The PDK used here is IHP SG13G2 with a modified .lib file: the timing, capacitance and power values were changed, while the .lef, .gds and wire RC files are unchanged. All results below are for the modified .lib, and differ from what the original PDK gives.

===== src/rtl/bist_pkg.sv =====
// Shared BIST definitions: FSM state encodings, signature/counter widths
// and the default session parameters.
package bist_pkg;

  localparam int SIG_W = 3;
  localparam int CNT_W = 7;

  localparam int PAT_CNT_DEF   = 64;
  localparam int FLUSH_CYC_DEF = 1;
  localparam logic [SIG_W-1:0] GOLDEN_SIG_DEF = 3'b101;

  typedef enum logic [2:0] {
    S_IDLE  = 3'd0,
    S_CLEAR = 3'd1,
    S_RUN   = 3'd2,
    S_FLUSH = 3'd3,
    S_CHECK = 3'd4,
    S_DONE  = 3'd5
  } bist_state_t;

endpackage


===== src/rtl/bist_pat_counter.sv =====
// Clearable, enabled, saturating pattern counter. The last flag marks the
// cycle in which the next increment reaches LIMIT, so the sequencer can
// leave RUN on the same edge that the count lands on LIMIT.
module bist_pat_counter
  import bist_pkg::*;
#(
  parameter int LIMIT = PAT_CNT_DEF
) (
  input  logic             clk,
  input  logic             reset,
  input  logic             clr,
  input  logic             en,
  output logic [CNT_W-1:0] cnt,
  output logic             last
);

  localparam logic [CNT_W-1:0] LIMIT_V = CNT_W'(LIMIT);
  localparam logic [CNT_W-1:0] LAST_V  = CNT_W'(LIMIT - 1);

  // Count applied patterns; hold once LIMIT is reached instead of wrapping.
  always_ff @(posedge clk or negedge reset) begin
    if (!reset) begin
      cnt <= '0;
    end else if (clr) begin
      cnt <= '0;
    end else if (en && (cnt != LIMIT_V)) begin
      cnt <= cnt + 1'b1;
    end
  end

  assign last = (cnt == LAST_V);

endmodule


===== src/rtl/bist_sequencer.sv =====
// BIST session sequencer: drives tm/clr/gen_en of the BIST datapath, counts
// applied patterns, flushes the last response into the MISR and compares
// the resulting signature against GOLDEN_SIG.
//
//   state   | meaning
//   --------+-----------------------------------------------------------
//   S_IDLE  | waiting for start; datapath in functional mode
//   S_CLEAR | one-cycle clear pulse to LFSR and MISR
//   S_RUN   | PAT_CNT cycles of pattern generation, pat_cnt counting
//   S_FLUSH | FLUSH_CYC extra enabled cycles so the last response lands
//   S_CHECK | one cycle, signature sampled into pass
//   S_DONE  | result valid; held until start is released
module bist_sequencer
  import bist_pkg::*;
#(
  parameter int               PAT_CNT    = PAT_CNT_DEF,
  parameter int               FLUSH_CYC  = FLUSH_CYC_DEF,
  parameter logic [SIG_W-1:0] GOLDEN_SIG = GOLDEN_SIG_DEF
) (
  input  logic             clk,
  input  logic             reset,
  input  logic             start,
  input  logic             abort,
  input  logic [SIG_W-1:0] sig,
  output logic             tm,
  output logic             clr,
  output logic             gen_en,
  output logic             busy,
  output logic             done,
  output logic             pass,
  output logic [CNT_W-1:0] pat_cnt
);

  localparam logic [2:0] FLUSH_LOAD = 3'(FLUSH_CYC - 1);

  bist_state_t state;
  logic [2:0]  flush_tmr;
  logic        cnt_clr;
  logic        cnt_en;
  logic        cnt_last;

  // Zero the count on the launching edge so it reads 0 throughout CLEAR;
  // an abort during RUN blocks the increment so the count freezes.
  assign cnt_clr = (state == S_IDLE) && start;
  assign cnt_en  = (state == S_RUN) && !abort;

  bist_pat_counter #(
    .LIMIT (PAT_CNT)
  ) u_pat_counter (
    .clk   (clk),
    .reset (reset),
    .clr   (cnt_clr),
    .en    (cnt_en),
    .cnt   (pat_cnt),
    .last  (cnt_last)
  );

  // Session FSM; all outputs are registered alongside the state so each
  // output changes on the same edge as the state it belongs to.
  always_ff @(posedge clk or negedge reset) begin
    if (!reset) begin
      state     <= S_IDLE;
      flush_tmr <= '0;
      tm        <= 1'b0;
      clr       <= 1'b0;
      gen_en    <= 1'b0;
      busy      <= 1'b0;
      done      <= 1'b0;
      pass      <= 1'b0;
    end else begin
      clr <= 1'b0;
      // busy is high in exactly CLEAR, RUN, FLUSH and CHECK
      if (abort && busy) begin
        state  <= S_IDLE;
        tm     <= 1'b0;
        gen_en <= 1'b0;
        busy   <= 1'b0;
        done   <= 1'b0;
        pass   <= 1'b0;
      end else begin
        case (state)
          S_IDLE: begin
            if (start) begin
              state <= S_CLEAR;
              clr   <= 1'b1;
              tm    <= 1'b1;
              busy  <= 1'b1;
              pass  <= 1'b0;
            end
          end
          S_CLEAR: begin
            state  <= S_RUN;
            gen_en <= 1'b1;
          end
          S_RUN: begin
            if (cnt_last) begin
              state     <= S_FLUSH;
              flush_tmr <= FLUSH_LOAD;
            end
          end
          S_FLUSH: begin
            if (flush_tmr == 3'd0) begin
              state  <= S_CHECK;
              gen_en <= 1'b0;
            end else begin
              flush_tmr <= flush_tmr - 1'b1;
            end
          end
          S_CHECK: begin
            state <= S_DONE;
            pass  <= (sig == GOLDEN_SIG);
            done  <= 1'b1;
            tm    <= 1'b0;
            busy  <= 1'b0;
          end
          S_DONE: begin
            if (!start) begin
              state <= S_IDLE;
              done  <= 1'b0;
            end
          end
          default: begin
            state  <= S_IDLE;
            tm     <= 1'b0;
            gen_en <= 1'b0;
            busy   <= 1'b0;
            done   <= 1'b0;
          end
        endcase
      end
    end
  end

endmodule


===== config.mk =====
export PLATFORM = ihp-sg13g2
export DESIGN_NAME = bist_sequencer
export DESIGN_NICKNAME = d
export VERILOG_FILES = /design/src/rtl/bist_pkg.sv /design/src/rtl/bist_pat_counter.sv /design/src/rtl/bist_sequencer.sv
export SDC_FILE = /design/constraint.sdc
export NUM_CORES = 1
export LEC_CHECK = 0
export ABC_AREA = 0
export BUFFER_PORTS_ARGS = -buffer_cell sg13g2_buf_2
export CAP_MARGIN = 20
export CELL_PAD_IN_SITES_DETAIL_PLACEMENT = 1
export CELL_PAD_IN_SITES_GLOBAL_PLACEMENT = 1
export CORE_MARGIN = 20
export CORE_UTILIZATION = 46
export CTS_CLUSTER_DIAMETER = 100
export CTS_CLUSTER_SIZE = 7
export DETAILED_ROUTE_END_ITERATION = 7
export LIB_FILES = /design/modified/sg13g2_stdcell_typ_1p20V_25C.lib
export PLACE_DENSITY = 0.95
export SYNTH_ARGS = -nofsm -noshare
export SYNTH_HDL_FRONTEND = slang
export SYNTH_SLANG_ARGS = --single-unit

===== constraint.sdc =====
create_clock -name clk -period 2.05 [get_ports clk]
set_clock_uncertainty 0.05 [all_clocks]
set_input_delay 0.41 -clock clk [delete_from_list [all_inputs] [get_ports clk]]
set_output_delay 0.41 -clock clk [all_outputs]
set_load 0.01 [all_outputs]

===== ihp-sg13g2_excerpts/config.mk =====
# Some lines of ihp-sg13g2/config.mk
# A value set with ?= is a default, which the design's own settings replace.
export DONT_USE_CELLS += \
sg13g2_lgcp_1 \
sg13g2_sighold \
sg13g2_slgcp_1 \
sg13g2_dfrbp_2
export MIN_ROUTING_LAYER    ?= Metal2
export MAX_ROUTING_LAYER    ?= Metal5

===== ihp-sg13g2_excerpts/tech.lef =====
# Some lines of ihp-sg13g2/lef/sg13g2_tech.lef
LAYER Metal2
  TYPE ROUTING ;
  DIRECTION VERTICAL ;
  PITCH 0.48 ;
  WIDTH 0.20 ;
END Metal2
LAYER Metal3
  TYPE ROUTING ;
  DIRECTION HORIZONTAL ;
  PITCH 0.42 ;
  WIDTH 0.20 ;
END Metal3
LAYER Metal4
  TYPE ROUTING ;
  DIRECTION VERTICAL ;
  PITCH 0.48 ;
  WIDTH 0.20 ;
END Metal4
LAYER Metal5
  TYPE ROUTING ;
  DIRECTION HORIZONTAL ;
  PITCH 0.42 ;
  WIDTH 0.20 ;
END Metal5
# Some lines of ihp-sg13g2/lef/sg13g2_stdcell.lef
SITE CoreSite
  CLASS CORE ;
  SIZE 0.48 BY 3.78 ;
END CoreSite

===== ihp-sg13g2_excerpts/setRC.tcl =====
# Some lines of ihp-sg13g2/setRC.tcl
# kohm/um and pF/um, for estimates until the routed wires are extracted.
set_layer_rc -layer Metal2 -resistance 2.53519E-03 -capacitance 1.69121E-04
set_layer_rc -layer Metal3 -resistance 1.54329E-03 -capacitance 1.82832E-04
set_layer_rc -layer Metal4 -resistance 6.31424E-04 -capacitance 1.66454E-04
set_layer_rc -layer Metal5 -resistance 6.84051E-04 -capacitance 8.57431E-05
set_wire_rc -signal -resistance 2.07259E-03 -capacitance 1.73072E-04
set_wire_rc -clock -resistance 2.48603E-03 -capacitance 1.44812E-04

===== ihp-sg13g2_excerpts/modified/cells.lib =====
/* modified .lib: these are not the original PDK's values */
/* An excerpt, not the whole library; the values are the modified ones that the flow read. Cells:
   for some kinds of gate, the type with the most total area after synthesis. It also covers part of
   the worst setup path after layout. Delay tables are given for some arcs of that path, cut to the
   rows and columns near its slews and loads. Of an arc's conditions, only those that set its delay
   on the path are kept. Further tables are examples, with their first few index points only. Other
   cells, attributes and tables are omitted. */
/* /design/modified/sg13g2_stdcell_typ_1p20V_25C.lib (modified) */
library (sg13g2_stdcell_typ_1p20V_25C) {
  delay_model : table_lookup;
  capacitive_load_unit (1,pf);
  leakage_power_unit : "1pW";
  time_unit : "1ns";
  voltage_unit : "1V";
  nom_voltage : 1.2;
  power_lut_template (POWER_7x7ds1) {
    variable_1 : input_transition_time;
    variable_2 : total_output_net_capacitance;
  }
  lu_table_template (TIMING_DELAY_7x7ds1) {
    variable_1 : input_net_transition;
    variable_2 : total_output_net_capacitance;
  }
  power_lut_template (passive_POWER_7x1ds1) {
    variable_1 : input_transition_time;
  }
  cell (sg13g2_a21o_1) {
    area : 12.7008;
    pin (X) {
      direction : "output";
      function : "((A1*A2)+B1)";
      max_capacitance : 0.3;
      timing () {
        related_pin : "A2";
        timing_sense : positive_unate;
        timing_type : combinational;
        when : "!B1";
        cell_fall (TIMING_DELAY_7x7ds1) {
          index_1 ("0.0966, 0.174");
          index_2 ("0.001, 0.0234");
          values ( \
            "0.173981, 0.259963", \
            "0.20269, 0.290488" \
          );
        }
      }
    }
    pin (A1) {
      direction : "input";
      capacitance : 0.00190231;
      rise_capacitance : 0.00189699;
      fall_capacitance : 0.00190763;
    }
    pin (A2) {
      direction : "input";
      capacitance : 0.00196514;
      rise_capacitance : 0.00199597;
      fall_capacitance : 0.0019343;
    }
    pin (B1) {
      direction : "input";
      capacitance : 0.00184214;
      rise_capacitance : 0.00188717;
      fall_capacitance : 0.00179712;
    }
  }
  cell (sg13g2_a21oi_1) {
    area : 9.072;
    cell_leakage_power : 105.319;
    pin (Y) {
      direction : "output";
      function : "!((A1*A2)+B1)";
      max_capacitance : 0.3;
      internal_power () {
        related_pin : "B1";
        rise_power (POWER_7x7ds1) {
          index_1 ("0.0186, 0.0966, 0.174");
          index_2 ("0.001, 0.0234, 0.039");
          values ( \
            "0.00194021, 0.00232732, 0.00229161", \
            "0.00188878, 0.00211201, 0.00215356", \
            "0.00202201, 0.00204578, 0.00209726" \
          );
        }
      }
    }
    pin (A1) {
      direction : "input";
      capacitance : 0.00210974;
      rise_capacitance : 0.00209014;
      fall_capacitance : 0.00212934;
    }
    pin (A2) {
      direction : "input";
      capacitance : 0.00213464;
      rise_capacitance : 0.00216707;
      fall_capacitance : 0.00210221;
    }
    pin (B1) {
      direction : "input";
      capacitance : 0.0020148;
      rise_capacitance : 0.00206416;
      fall_capacitance : 0.00196545;
    }
  }
  cell (sg13g2_and2_1) {
    area : 9.072;
    cell_leakage_power : 105.96;
    pin (X) {
      direction : "output";
      function : "(A*B)";
      max_capacitance : 0.3;
      timing () {
        related_pin : "A";
        timing_sense : positive_unate;
        timing_type : combinational;
        cell_rise (TIMING_DELAY_7x7ds1) {
          index_1 ("0.0186, 0.0966");
          index_2 ("0.001, 0.0234");
          values ( \
            "0.0735902, 0.149941", \
            "0.109321, 0.186752" \
          );
        }
      }
    }
    pin (A) {
      direction : "input";
      capacitance : 0.00213575;
      rise_capacitance : 0.00213727;
      fall_capacitance : 0.00213422;
    }
    pin (B) {
      direction : "input";
      capacitance : 0.00213034;
      rise_capacitance : 0.00217518;
      fall_capacitance : 0.0020855;
    }
  }
  cell (sg13g2_buf_1) {
    area : 7.2576;
    cell_leakage_power : 105.904;
    pin (X) {
      direction : "output";
      function : "A";
      max_capacitance : 0.3;
      timing () {
        related_pin : "A";
        timing_sense : positive_unate;
        timing_type : combinational;
        cell_rise (TIMING_DELAY_7x7ds1) {
          index_1 ("0.0186, 0.0966");
          index_2 ("0.001, 0.0234");
          values ( \
            "0.0382697, 0.0887925", \
            "0.0638902, 0.114906" \
          );
        }
      }
    }
    pin (A) {
      direction : "input";
      capacitance : 0.00174281;
      rise_capacitance : 0.0017654;
      fall_capacitance : 0.00172022;
    }
  }
  cell (sg13g2_dfrbpq_1) {
    area : 48.9888;
    cell_leakage_power : 791.3;
    pin (Q) {
      direction : "output";
      function : "IQ";
      max_capacitance : 0.3;
      timing () {
        related_pin : "CLK";
        timing_sense : non_unate;
        timing_type : rising_edge;
        cell_rise (TIMING_DELAY_7x7ds1) {
          index_1 ("0.0186, 0.0966");
          index_2 ("0.001, 0.0234, 0.039");
          values ( \
            "0.17038, 0.241496, 0.28871", \
            "0.211332, 0.283075, 0.330416" \
          );
        }
      }
    }
    pin (CLK) {
      direction : "input";
      capacitance : 0.00254811;
      rise_capacitance : 0.0027318;
      fall_capacitance : 0.00233379;
      internal_power () {
        rise_power (passive_POWER_7x1ds1) {
          index_1 ("0.0186, 0.0966");
          values ( \
            "0.00718042, 0.00692933" \
          );
        }
      }
    }
    pin (D) {
      direction : "input";
      capacitance : 0.00130605;
      rise_capacitance : 0.00129677;
      fall_capacitance : 0.00131534;
    }
    pin (RESET_B) {
      direction : "input";
      capacitance : 0.00467973;
      rise_capacitance : 0.00468886;
      fall_capacitance : 0.00467211;
    }
    ff (IQ,IQN) {
      clear : "RESET_B'";
      clocked_on : "CLK";
      next_state : "D";
    }
  }
  cell (sg13g2_inv_1) {
    area : 5.4432;
    cell_leakage_power : 81.2741;
    pin (Y) {
      direction : "output";
      function : "!(A)";
      max_capacitance : 0.3;
      timing () {
        related_pin : "A";
        timing_sense : negative_unate;
        timing_type : combinational;
        cell_rise (TIMING_DELAY_7x7ds1) {
          index_1 ("0.0186, 0.0966, 0.174");
          index_2 ("0.001, 0.0234");
          values ( \
            "0.0162461, 0.0670686", \
            "0.0314684, 0.100629", \
            "0.0390728, 0.127214" \
          );
        }
      }
    }
    pin (A) {
      direction : "input";
      capacitance : 0.00223661;
      rise_capacitance : 0.00227698;
      fall_capacitance : 0.00219625;
    }
  }
  cell (sg13g2_mux2_2) {
    area : 19.9584;
    cell_leakage_power : 262.898;
    pin (X) {
      direction : "output";
      function : "(!S*A0)+(S*A1)";
      max_capacitance : 0.6;
      timing () {
        related_pin : "A0";
        timing_sense : positive_unate;
        timing_type : combinational;
        cell_rise (TIMING_DELAY_7x7ds1) {
          index_1 ("0.0186, 0.0966, 0.174");
          index_2 ("0.001, 0.0468");
          values ( \
            "0.0810103, 0.150986", \
            "0.11492, 0.185298", \
            "0.139555, 0.211411" \
          );
        }
      }
    }
    pin (A0) {
      direction : "input";
      capacitance : 0.00246715;
      rise_capacitance : 0.00250228;
      fall_capacitance : 0.00243201;
    }
    pin (A1) {
      direction : "input";
      capacitance : 0.00255899;
      rise_capacitance : 0.00259424;
      fall_capacitance : 0.00252374;
    }
    pin (S) {
      direction : "input";
      capacitance : 0.00448754;
      rise_capacitance : 0.00452885;
      fall_capacitance : 0.00444622;
    }
  }
  cell (sg13g2_nand2_1) {
    area : 7.2576;
    cell_leakage_power : 124.306;
    pin (Y) {
      direction : "output";
      function : "!(A*B)";
      max_capacitance : 0.3;
    }
    pin (A) {
      direction : "input";
      capacitance : 0.00219331;
      rise_capacitance : 0.00222501;
      fall_capacitance : 0.00216161;
    }
    pin (B) {
      direction : "input";
      capacitance : 0.00226337;
      rise_capacitance : 0.00235298;
      fall_capacitance : 0.00217375;
    }
  }
  cell (sg13g2_nand3_1) {
    area : 9.072;
    pin (Y) {
      direction : "output";
      function : "!(A*B*C)";
      max_capacitance : 0.3;
      timing () {
        related_pin : "B";
        timing_sense : negative_unate;
        timing_type : combinational;
        cell_fall (TIMING_DELAY_7x7ds1) {
          index_1 ("0.0966, 0.174, 0.3294");
          index_2 ("0.001, 0.0234");
          values ( \
            "0.087231, 0.245372", \
            "0.106081, 0.280072", \
            "0.131496, 0.33938" \
          );
        }
      }
    }
    pin (A) {
      direction : "input";
      capacitance : 0.00218863;
      rise_capacitance : 0.00221596;
      fall_capacitance : 0.00216129;
    }
    pin (B) {
      direction : "input";
      capacitance : 0.00228721;
      rise_capacitance : 0.00236733;
      fall_capacitance : 0.00220709;
    }
    pin (C) {
      direction : "input";
      capacitance : 0.00226417;
      rise_capacitance : 0.00235619;
      fall_capacitance : 0.00217215;
    }
  }
  cell (sg13g2_nor2_1) {
    area : 7.2576;
    cell_leakage_power : 79.6066;
    pin (Y) {
      direction : "output";
      function : "!(A+B)";
      max_capacitance : 0.3;
      internal_power () {
        related_pin : "B";
        rise_power (POWER_7x7ds1) {
          index_1 ("0.0186, 0.0966");
          index_2 ("0.001, 0.0234");
          values ( \
            "0.00124528, 0.00147819", \
            "0.00119877, 0.00133699" \
          );
        }
      }
    }
    pin (A) {
      direction : "input";
      capacitance : 0.00228051;
      rise_capacitance : 0.00225914;
      fall_capacitance : 0.00230189;
    }
    pin (B) {
      direction : "input";
      capacitance : 0.00218929;
      rise_capacitance : 0.00224458;
      fall_capacitance : 0.00213401;
    }
  }
  cell (sg13g2_nor4_2) {
    area : 21.7728;
    pin (Y) {
      direction : "output";
      function : "!(A+B+C+D)";
      max_capacitance : 0.6;
      timing () {
        related_pin : "C";
        timing_sense : negative_unate;
        timing_type : combinational;
        cell_rise (TIMING_DELAY_7x7ds1) {
          index_1 ("0.0966, 0.174");
          index_2 ("0.001, 0.0468");
          values ( \
            "0.145108, 0.494713", \
            "0.165161, 0.525315" \
          );
        }
      }
    }
    pin (A) {
      direction : "input";
      capacitance : 0.00431916;
      rise_capacitance : 0.00426926;
      fall_capacitance : 0.00436905;
    }
    pin (B) {
      direction : "input";
      capacitance : 0.00428787;
      rise_capacitance : 0.00427486;
      fall_capacitance : 0.00430088;
    }
    pin (C) {
      direction : "input";
      capacitance : 0.00425404;
      rise_capacitance : 0.00427511;
      fall_capacitance : 0.00423298;
    }
    pin (D) {
      direction : "input";
      capacitance : 0.00415048;
      rise_capacitance : 0.00428901;
      fall_capacitance : 0.00401194;
    }
  }
  cell (sg13g2_o21ai_1) {
    area : 9.072;
    cell_leakage_power : 149.435;
    pin (Y) {
      direction : "output";
      function : "!((A1+A2)*B1)";
      max_capacitance : 0.3;
      timing () {
        related_pin : "A2";
        timing_sense : negative_unate;
        timing_type : combinational;
        cell_fall (TIMING_DELAY_7x7ds1) {
          index_1 ("0.174, 0.3294, 0.6408");
          index_2 ("0.001, 0.0234");
          values ( \
            "0.109143, 0.286595", \
            "0.130938, 0.354103", \
            "0.153562, 0.455925" \
          );
        }
      }
    }
    pin (A1) {
      direction : "input";
      capacitance : 0.00236009;
      rise_capacitance : 0.00242493;
      fall_capacitance : 0.00229524;
    }
    pin (A2) {
      direction : "input";
      capacitance : 0.00233842;
      rise_capacitance : 0.00246928;
      fall_capacitance : 0.00220756;
    }
    pin (B1) {
      direction : "input";
      capacitance : 0.00224674;
      rise_capacitance : 0.00230973;
      fall_capacitance : 0.00218375;
    }
  }
  cell (sg13g2_or2_1) {
    area : 9.072;
    cell_leakage_power : 111.448;
    pin (X) {
      direction : "output";
      function : "(A+B)";
      max_capacitance : 0.3;
      timing () {
        related_pin : "A";
        timing_sense : positive_unate;
        timing_type : combinational;
        cell_rise (TIMING_DELAY_7x7ds1) {
          index_1 ("0.0186, 0.0966, 0.174");
          index_2 ("0.001, 0.0234");
          values ( \
            "0.0479117, 0.10399", \
            "0.0795008, 0.136024", \
            "0.0998725, 0.157134" \
          );
        }
      }
    }
    pin (A) {
      direction : "input";
      capacitance : 0.00172812;
      rise_capacitance : 0.00172151;
      fall_capacitance : 0.00173473;
    }
    pin (B) {
      direction : "input";
      capacitance : 0.00160798;
      rise_capacitance : 0.00164427;
      fall_capacitance : 0.00157169;
    }
  }
  cell (sg13g2_xnor2_1) {
    area : 14.5152;
    cell_leakage_power : 286.307;
    pin (Y) {
      direction : "output";
      function : "!(A^B)";
      max_capacitance : 0.3;
      timing () {
        related_pin : "A";
        timing_sense : non_unate;
        timing_type : combinational;
        cell_rise (TIMING_DELAY_7x7ds1) {
          index_1 ("0.0186, 0.0966");
          index_2 ("0.001, 0.0234");
          values ( \
            "0.055484, 0.190143", \
            "0.0835766, 0.222955" \
          );
        }
      }
    }
    pin (A) {
      direction : "input";
      capacitance : 0.00562179;
      rise_capacitance : 0.00565498;
      fall_capacitance : 0.0055886;
    }
    pin (B) {
      direction : "input";
      capacitance : 0.00508831;
      rise_capacitance : 0.00510961;
      fall_capacitance : 0.00506701;
    }
  }
}

Results with the modified .lib:
## After elaboration in Yosys (flattened, before gate mapping)

Cells that the tools add are included.

| operators by class | value |
|---|---|
| muxes and demuxes | 26 |
| reductions and logical operators | 19 |
| bitwise gates (word level) | 1 |
| eq/ne operators | 17 |
| add/sub/neg operators | 2 |

Operators by type and width:

| cell | number |
|---|---|
| 2-to-1 mux 3 bit | 7 |
| one-hot mux 3 bit (6 select lines) | 1 |
| 2-to-1 mux 7 bit | 2 |
| OR reduction 4 bit | 3 |
| 2-to-1 mux 1 bit | 11 |
| == test 3 bit (second input constant) | 3 |
| AND reduction 2 bit | 4 |
| AND reduction 4 bit | 2 |
| adder 7 x 1 -> 7 bit (second input constant) | 1 |
| == test 7 x 6 -> 1 bit (second input constant) | 1 |
| != test 7 bit (second input constant) | 1 |
| == test 3 x 2 -> 1 bit (second input constant) | 2 |
| logical NOT 3 bit | 2 |
| != test 2 x 1 -> 1 bit (second input constant) | 3 |
| != test 3 x 2 -> 1 bit (second input constant) | 2 |
| != test 3 bit (second input constant) | 2 |
| one-hot mux 1 bit (3 select lines) | 2 |
| one-hot mux 3 bit (2 select lines) | 1 |
| logical AND 1 bit | 4 |
| != test 2 bit (second input constant) | 2 |
| one-hot mux 1 bit (2 select lines) | 2 |
| nonzero test 2 bit | 2 |
| == test 3 x 1 -> 1 bit (second input constant) | 1 |
| nonzero test 3 bit | 1 |
| other kinds (3) | 3 |

| word-level totals | value |
|---|---|
| bits of input ports | 7 |
| flip-flop bits (word level) | 18 |

## Depth between registers and ports, before layout

| depth | value |
|---|---|
| word-level depth | 5 |
| depth in mapped cells | 6 |

## Cells and area by module

Synthesis repeated with hierarchy kept, for this count alone.

| second synthesis, totals | value |
|---|---|
| cell total of the unflattened synthesis | 112 |
| area, all modules | 1805.2 um2 |

Modules (own cells, without submodules):

| module | cells an instance | instances | sequential area each (um2) | area an instance (um2) |
|---|---|---|---|---|
| bist_sequencer | 75 | 1 | 538.9 | 1162.9 |
| bist_pat_counter | 37 | 1 | 342.9 | 642.3 |

## Worst setup path before layout

Ideal clock, no wire load.

| path | value |
|---|---|
| kind | input-to-reg |
| from | input abort |
| to | register u_pat_counter.cnt[6] |
| arrival time | 0.886 ns |
| path buffers | 0 |
| stages on the path | 4 |
| slack | 0.972 ns |
| cell sequence | or2_1 -> or4_1 -> o21ai_1 -> a21oi_1 |

| between the ends | value |
|---|---|
| cells in the longest elaborated chain, start to end | 4 |

Ends and longest elaborated chain:

| what | line | text |
|---|---|---|
| start, declared | bist_sequencer.sv:23 | `input logic abort,` |
| logical NOT 1 bit | bist_sequencer.sv:45 | `assign cnt_en = (state == S_RUN) && !abort;` |
| logical AND 1 bit | bist_sequencer.sv:45 |  |
| logical AND 1 bit | bist_pat_counter.sv:26 | `end else if (en && (cnt != LIMIT_V)) begin` |
| nonzero test 2 bit (no source line) | n/a |  |
| end signal, assigned | bist_pat_counter.sv:27 | `cnt <= cnt + 1'b1;` |
| end, declared | bist_pat_counter.sv:13 | `output logic [CNT_W-1:0] cnt,` |

No other way between the ends.
A chain may end at the register's enable or synchronous reset.

## Final worst setup path

| path | value |
|---|---|
| from | register u_pat_counter.cnt[1] |
| to | register flush_tmr[1] |

| between the ends | value |
|---|---|
| cells in the longest elaborated chain, start to end | 3 |

Ends and longest elaborated chain:

| what | line | text |
|---|---|---|
| == test 7 x 6 -> 1 bit | bist_pat_counter.sv:31 | `assign last = (cnt == LAST_V);` |
| != test 2 bit (no source line) | n/a |  |
| AND reduction 4 bit (no source line) | n/a |  |
| end signal, assigned | bist_sequencer.sv:106 | `flush_tmr <= flush_tmr - 1'b1;` |
| end, declared | bist_sequencer.sv:37 | `logic [2:0] flush_tmr;` |

No other way between the ends.

## Use of the excerpt's cells after synthesis

Cells by type:

| cell type | number | area (um2) |
|---|---|---|
| dfrbpq_1 | 18 | 881.8 |
| nor2_1 | 12 | 87.1 |
| a21oi_1 | 9 | 81.6 |
| o21ai_1 | 9 | 81.6 |
| and2_1 | 7 | 63.5 |
| nand2_1 | 8 | 58.1 |
| mux2_2 | 2 | 39.9 |
| inv_1 | 6 | 32.7 |
| buf_1 | 4 | 29.0 |
| xnor2_1 | 2 | 29.0 |
| nand3_1 | 3 | 27.2 |
| nor4_2 | 1 | 21.8 |
| or2_1 | 2 | 18.1 |
| a21o_1 | 1 | 12.7 |
| other types (12) | 30 | 319.2 |
| all cells | 114 | 1783.4 |

## Cell delays on the worst setup path of the routed design

With extracted wires. A load is pins plus wire; the timer also models wire resistance, so a delay can differ from the table's value at that load.

| start of the path | value |
|---|---|
| kind | reg-to-reg |
| clock arrival at the launching flip-flop | 0.1397 ns |

Arcs:

| cell type | timing arc | transitions | input wire delay (ns) | slew at the input (ns) | load capacitance (pF) | arc delay (ns) |
|---|---|---|---|---|---|---|
| dfrbpq_1 | CLK -> Q | rise -> rise | 0.0000 | 0.0420 | 0.0217 | 0.2484 |
| nand3_1 | B -> Y | rise -> fall | 0.0004 | 0.1040 | 0.0141 | 0.1822 |
| nor4_2 | C -> Y | fall -> rise | 0.0000 | 0.1550 | 0.0159 | 0.2768 |
| o21ai_1 | A2 -> Y | rise -> fall | 0.0002 | 0.2466 | 0.0080 | 0.1812 |
| a21o_1 | A2 -> X | fall -> fall | 0.0001 | 0.1179 | 0.0018 | 0.1849 |

| end of the path | value |
|---|---|
| arrival time | 1.2141 ns |
| data required time | 2.0189 ns |
| slack | 0.8048 ns |

Results with the modified .lib:
==> results.tsv <==
stage	metric	value	unit
timing	min_period_over_period	60.74	%
cts	clk_pin_slew	0.04	ns
global_routing	busiest_layer	Metal2	
cts	clk_latency	0.15	ns
logic_synthesis	syn_inst	114	
timing	slew_violations	0	
global_routing	grt_start_max_net_pins	9	
worst_setup_path	reg2reg_from	u_pat_counter.cnt[1]	
worst_setup_path	slowest_stage	nor4_2	
run_status	status	completed	
cts	ctsResizeCount	0	
power_and_ir_drop	p_leak	0.09919	uW
worst_setup_path	worstSetupStartpointType	flop	
die	ioPinCount	20	
final_layout	drive_gt1_share	21.58	%
worst_setup_path	reg2reg_depth	4	
die	start_util	50.80	%
global_routing	grtUsagemetal3	7.934	%
power_and_ir_drop	ir_drop	2.661	mV
worst_setup_path	critPathMaxFanout	5	
drt	drtIter0Drc	39	
logic_synthesis	synth_area	1784	sq um
worst_setup_path	cp.required	2.02	ns
worst_setup_path	cp_cell_sequence	nand3_1 > nor4_2 > o21ai_1 > a21o_1	
global_routing	grt_pass1_vias	909	
timing	finalWorstPathRequiredPeriod	1.245	ns
logic_synthesis	synth_seq_area_share	49.44	%
placement	dpl-instance-area	1943	sq um
final_layout	antennaDiodeCount	0	
worst_hold_path	min_path_type	reg2reg	
global_routing	grt.total_usage	5.082	%
global_routing	antenna_found_initial	0	
final_layout	syn2layout_area_growth	13.12	%
drt	wl	3546	um
drt	via_count	880	
worst_setup_path	endpoint	flush_tmr[1]	
timing	rsz0062_at_grt	no	
logic_synthesis	ys_types	26	
final_layout	final_common_cell	buf_2	
die	rows	15	
drt	wire_per_inst	25.51	um
logic_synthesis	synth.area.top_cells	dfrbpq_1 (49%), nor2_1 (4.9%), a21oi_1 (4.6%)	
final_layout	final_cell_mix	buf_2 (24), dfrbpq_1 (18), nor2_1 (12), o21ai_1 (9), a21oi_1 (9)	
timing	tns	0	ns
drt	avgViaCountPerCell	6.331	
cts	cts_buffers	5	
drt	ant_nets	0	
worst_setup_path	r2r_slack	0.80	ns
timing	fmax	803.1	MHz
worst_setup_path	crit_path_end_kind	flop	
global_routing	metal2_usage	12.79	%
logic_synthesis	ys_warn_count	1	
global_routing	grt_pass1_wl	5767	um
timing	drv_fanout	0	
drt	dr.pass1.iters	4	
worst_setup_path	critical_path_class	reg2reg	
global_routing	metal4_usage	0.2760	%
cts	cts-htree-levels	2	
placement	portBuffers	19	
global_routing	grt_overflow_total	0	
power_and_ir_drop	p_per_area	488.1	nW/um^2
cts	cts_buffer_depth	2	
die	fp.dieW	102.3	um
worst_setup_path	arrival	1.21	ns
timing	setup_viol	0	
final_layout	fin_nets	146	
die	core-area	3511	sq um
cts	cts_root_buf	buf_2	
placement	hpwl	2713	um
cts	cts_tree	built	
timing	hold_viol	0	
cts	cts_setup_buffers	0	
worst_setup_path	r2r_end	flush_tmr[1]	
placement	gp_congestion	0.4836	
logic_synthesis	synth_area_leader_cell	dfrbpq_1	
logic_synthesis	syn-num-nets	121	
die	die_y	102.3	um
flow_run	max_cap_violations	0	
drt	drt_drc_violations_left	0	
final_layout	final_area	2018	sq um
die	die_area	10460	sq um
logic_synthesis	syn_avg_cell_area	15.65	sq um
worst_setup_path	max_stage_delay	0.28	ns
cts	cts_hold_buf	0	
logic_synthesis	ys_ff_latch	18	
worst_setup_path	crit_start	u_pat_counter.cnt[1]	
logic_synthesis	synth.top_cell.area_share	49.44	%
timing	worstMarginPinSlew	0.3131	ns
timing	maxSlewHeadroom	87.51	%
die	taps	0	
cts	clock_sinks	18	
## sequential cells by signal, summed over array words and instances, names as in the netlist
name,flops
busy,1
clr,1
done,1
flush_tmr,3
gen_en,1
pass,1
state,3
u_pat_counter.cnt,7
## worst min path at each step
stage | from | endpoint | slack [ns] | cells past startpoint
after floorplan | flush_tmr[2] | flush_tmr[2] | 0.21 | 2
after global placement | flush_tmr[2] | flush_tmr[2] | 0.23 | 2
after detailed placement | flush_tmr[2] | flush_tmr[2] | 0.25 | 2
final | flush_tmr[2] | flush_tmr[2] | 0.25 | 2
after CTS | flush_tmr[2] | flush_tmr[2] | 0.26 | 2
after global routing | flush_tmr[2] | flush_tmr[2] | 0.28 | 2
## power by group
| part | internal, uW | switching (uW) | total [uW] |
|---|---|---|---|
| Sequential | 422 | 63.3 | 486 |
| Clock | 65.2 | 80.6 | 146 |
| Combinational | 140 | 213 | 353 |
## per-stage QoR
| stage | worst slack (ns) | total power [uW] | util, % | hold WS (ns) | instances |
|---|---|---|---|---|---|
| 4_1_cts | 0.8028 | 991.5 | 57.47 | 0.2598 | 139 |
| 3_5_place_dp | 0.8071 | 844.2 | 55.35 | 0.2457 | 132 |
| 2_1_floorplan | 0.9719 | 706.4 | - | 0.2138 | 114 |
| 6_report | 0.8048 | 984.8 | 57.47 | 0.2537 | 139 |
| 3_3_place_gp | 0.8534 | 817.7 | 55.35 | 0.2335 | 132 |
| 5_1_grt | 0.6902 | 1072 | 57.47 | 0.2767 | 139 |
## per-layer routing
layer | vias up | part of all wire [%] | wire length [um]
Metal5 | - | 0 | 0
Metal4 | 0 | 2.3 | 82
Metal1 | 455 | - | -
Metal2 | 413 | 55 | 1943
Metal3 | 12 | 43 | 1520
## area by class of cell
class	count	area (sq um)
clock buffers	7	74.39
fillers	257	1493
inverters	6	32.66
multi-input cells	83	812.9
flip-flops and latches	18	881.8
repair buffers	25	215.9
## synthesized netlist by cell type
library cell / number
a21o_1: 1
nor4_2: 1
nor3_1: 5
nor4_1: 4
a22oi_1: 3
nand3b_1: 2
or4_2: 1
or4_1: 1
buf_2: 3
nor2b_1: 4
nand2_1: 8
dfrbpq_1: 18
xor2_1: 1
nor2_1: 12
nand2b_1: 2
buf_1: 4
or2_1: 2
o21ai_1: 9
nand3_1: 3
or3_1: 1
and2_1: 7
mux2_2: 2
inv_1: 6
xnor2_1: 2
nand4_1: 3
a21oi_1: 9
## critical path, delay by kind of cell, from the launching register on
family	cells	cell delay, ns
AND/OR/NAND/NOR	2	0.46
AO/OA/AOI/OAI	2	0.36
flip-flops	1	0.25
## cells by family after synthesis
| group | synth area share (%) |
|---|---|
| AO/OA/AOI/OAI | 11.69 |
| multiplexers | 2.238 |
| AND/OR/NAND/NOR | 29.20 |
| XOR/XNOR | 2.442 |
| buffers and inverters | 4.985 |
| flip-flops | 49.44 |
Power figures use the tool's default switching activity.
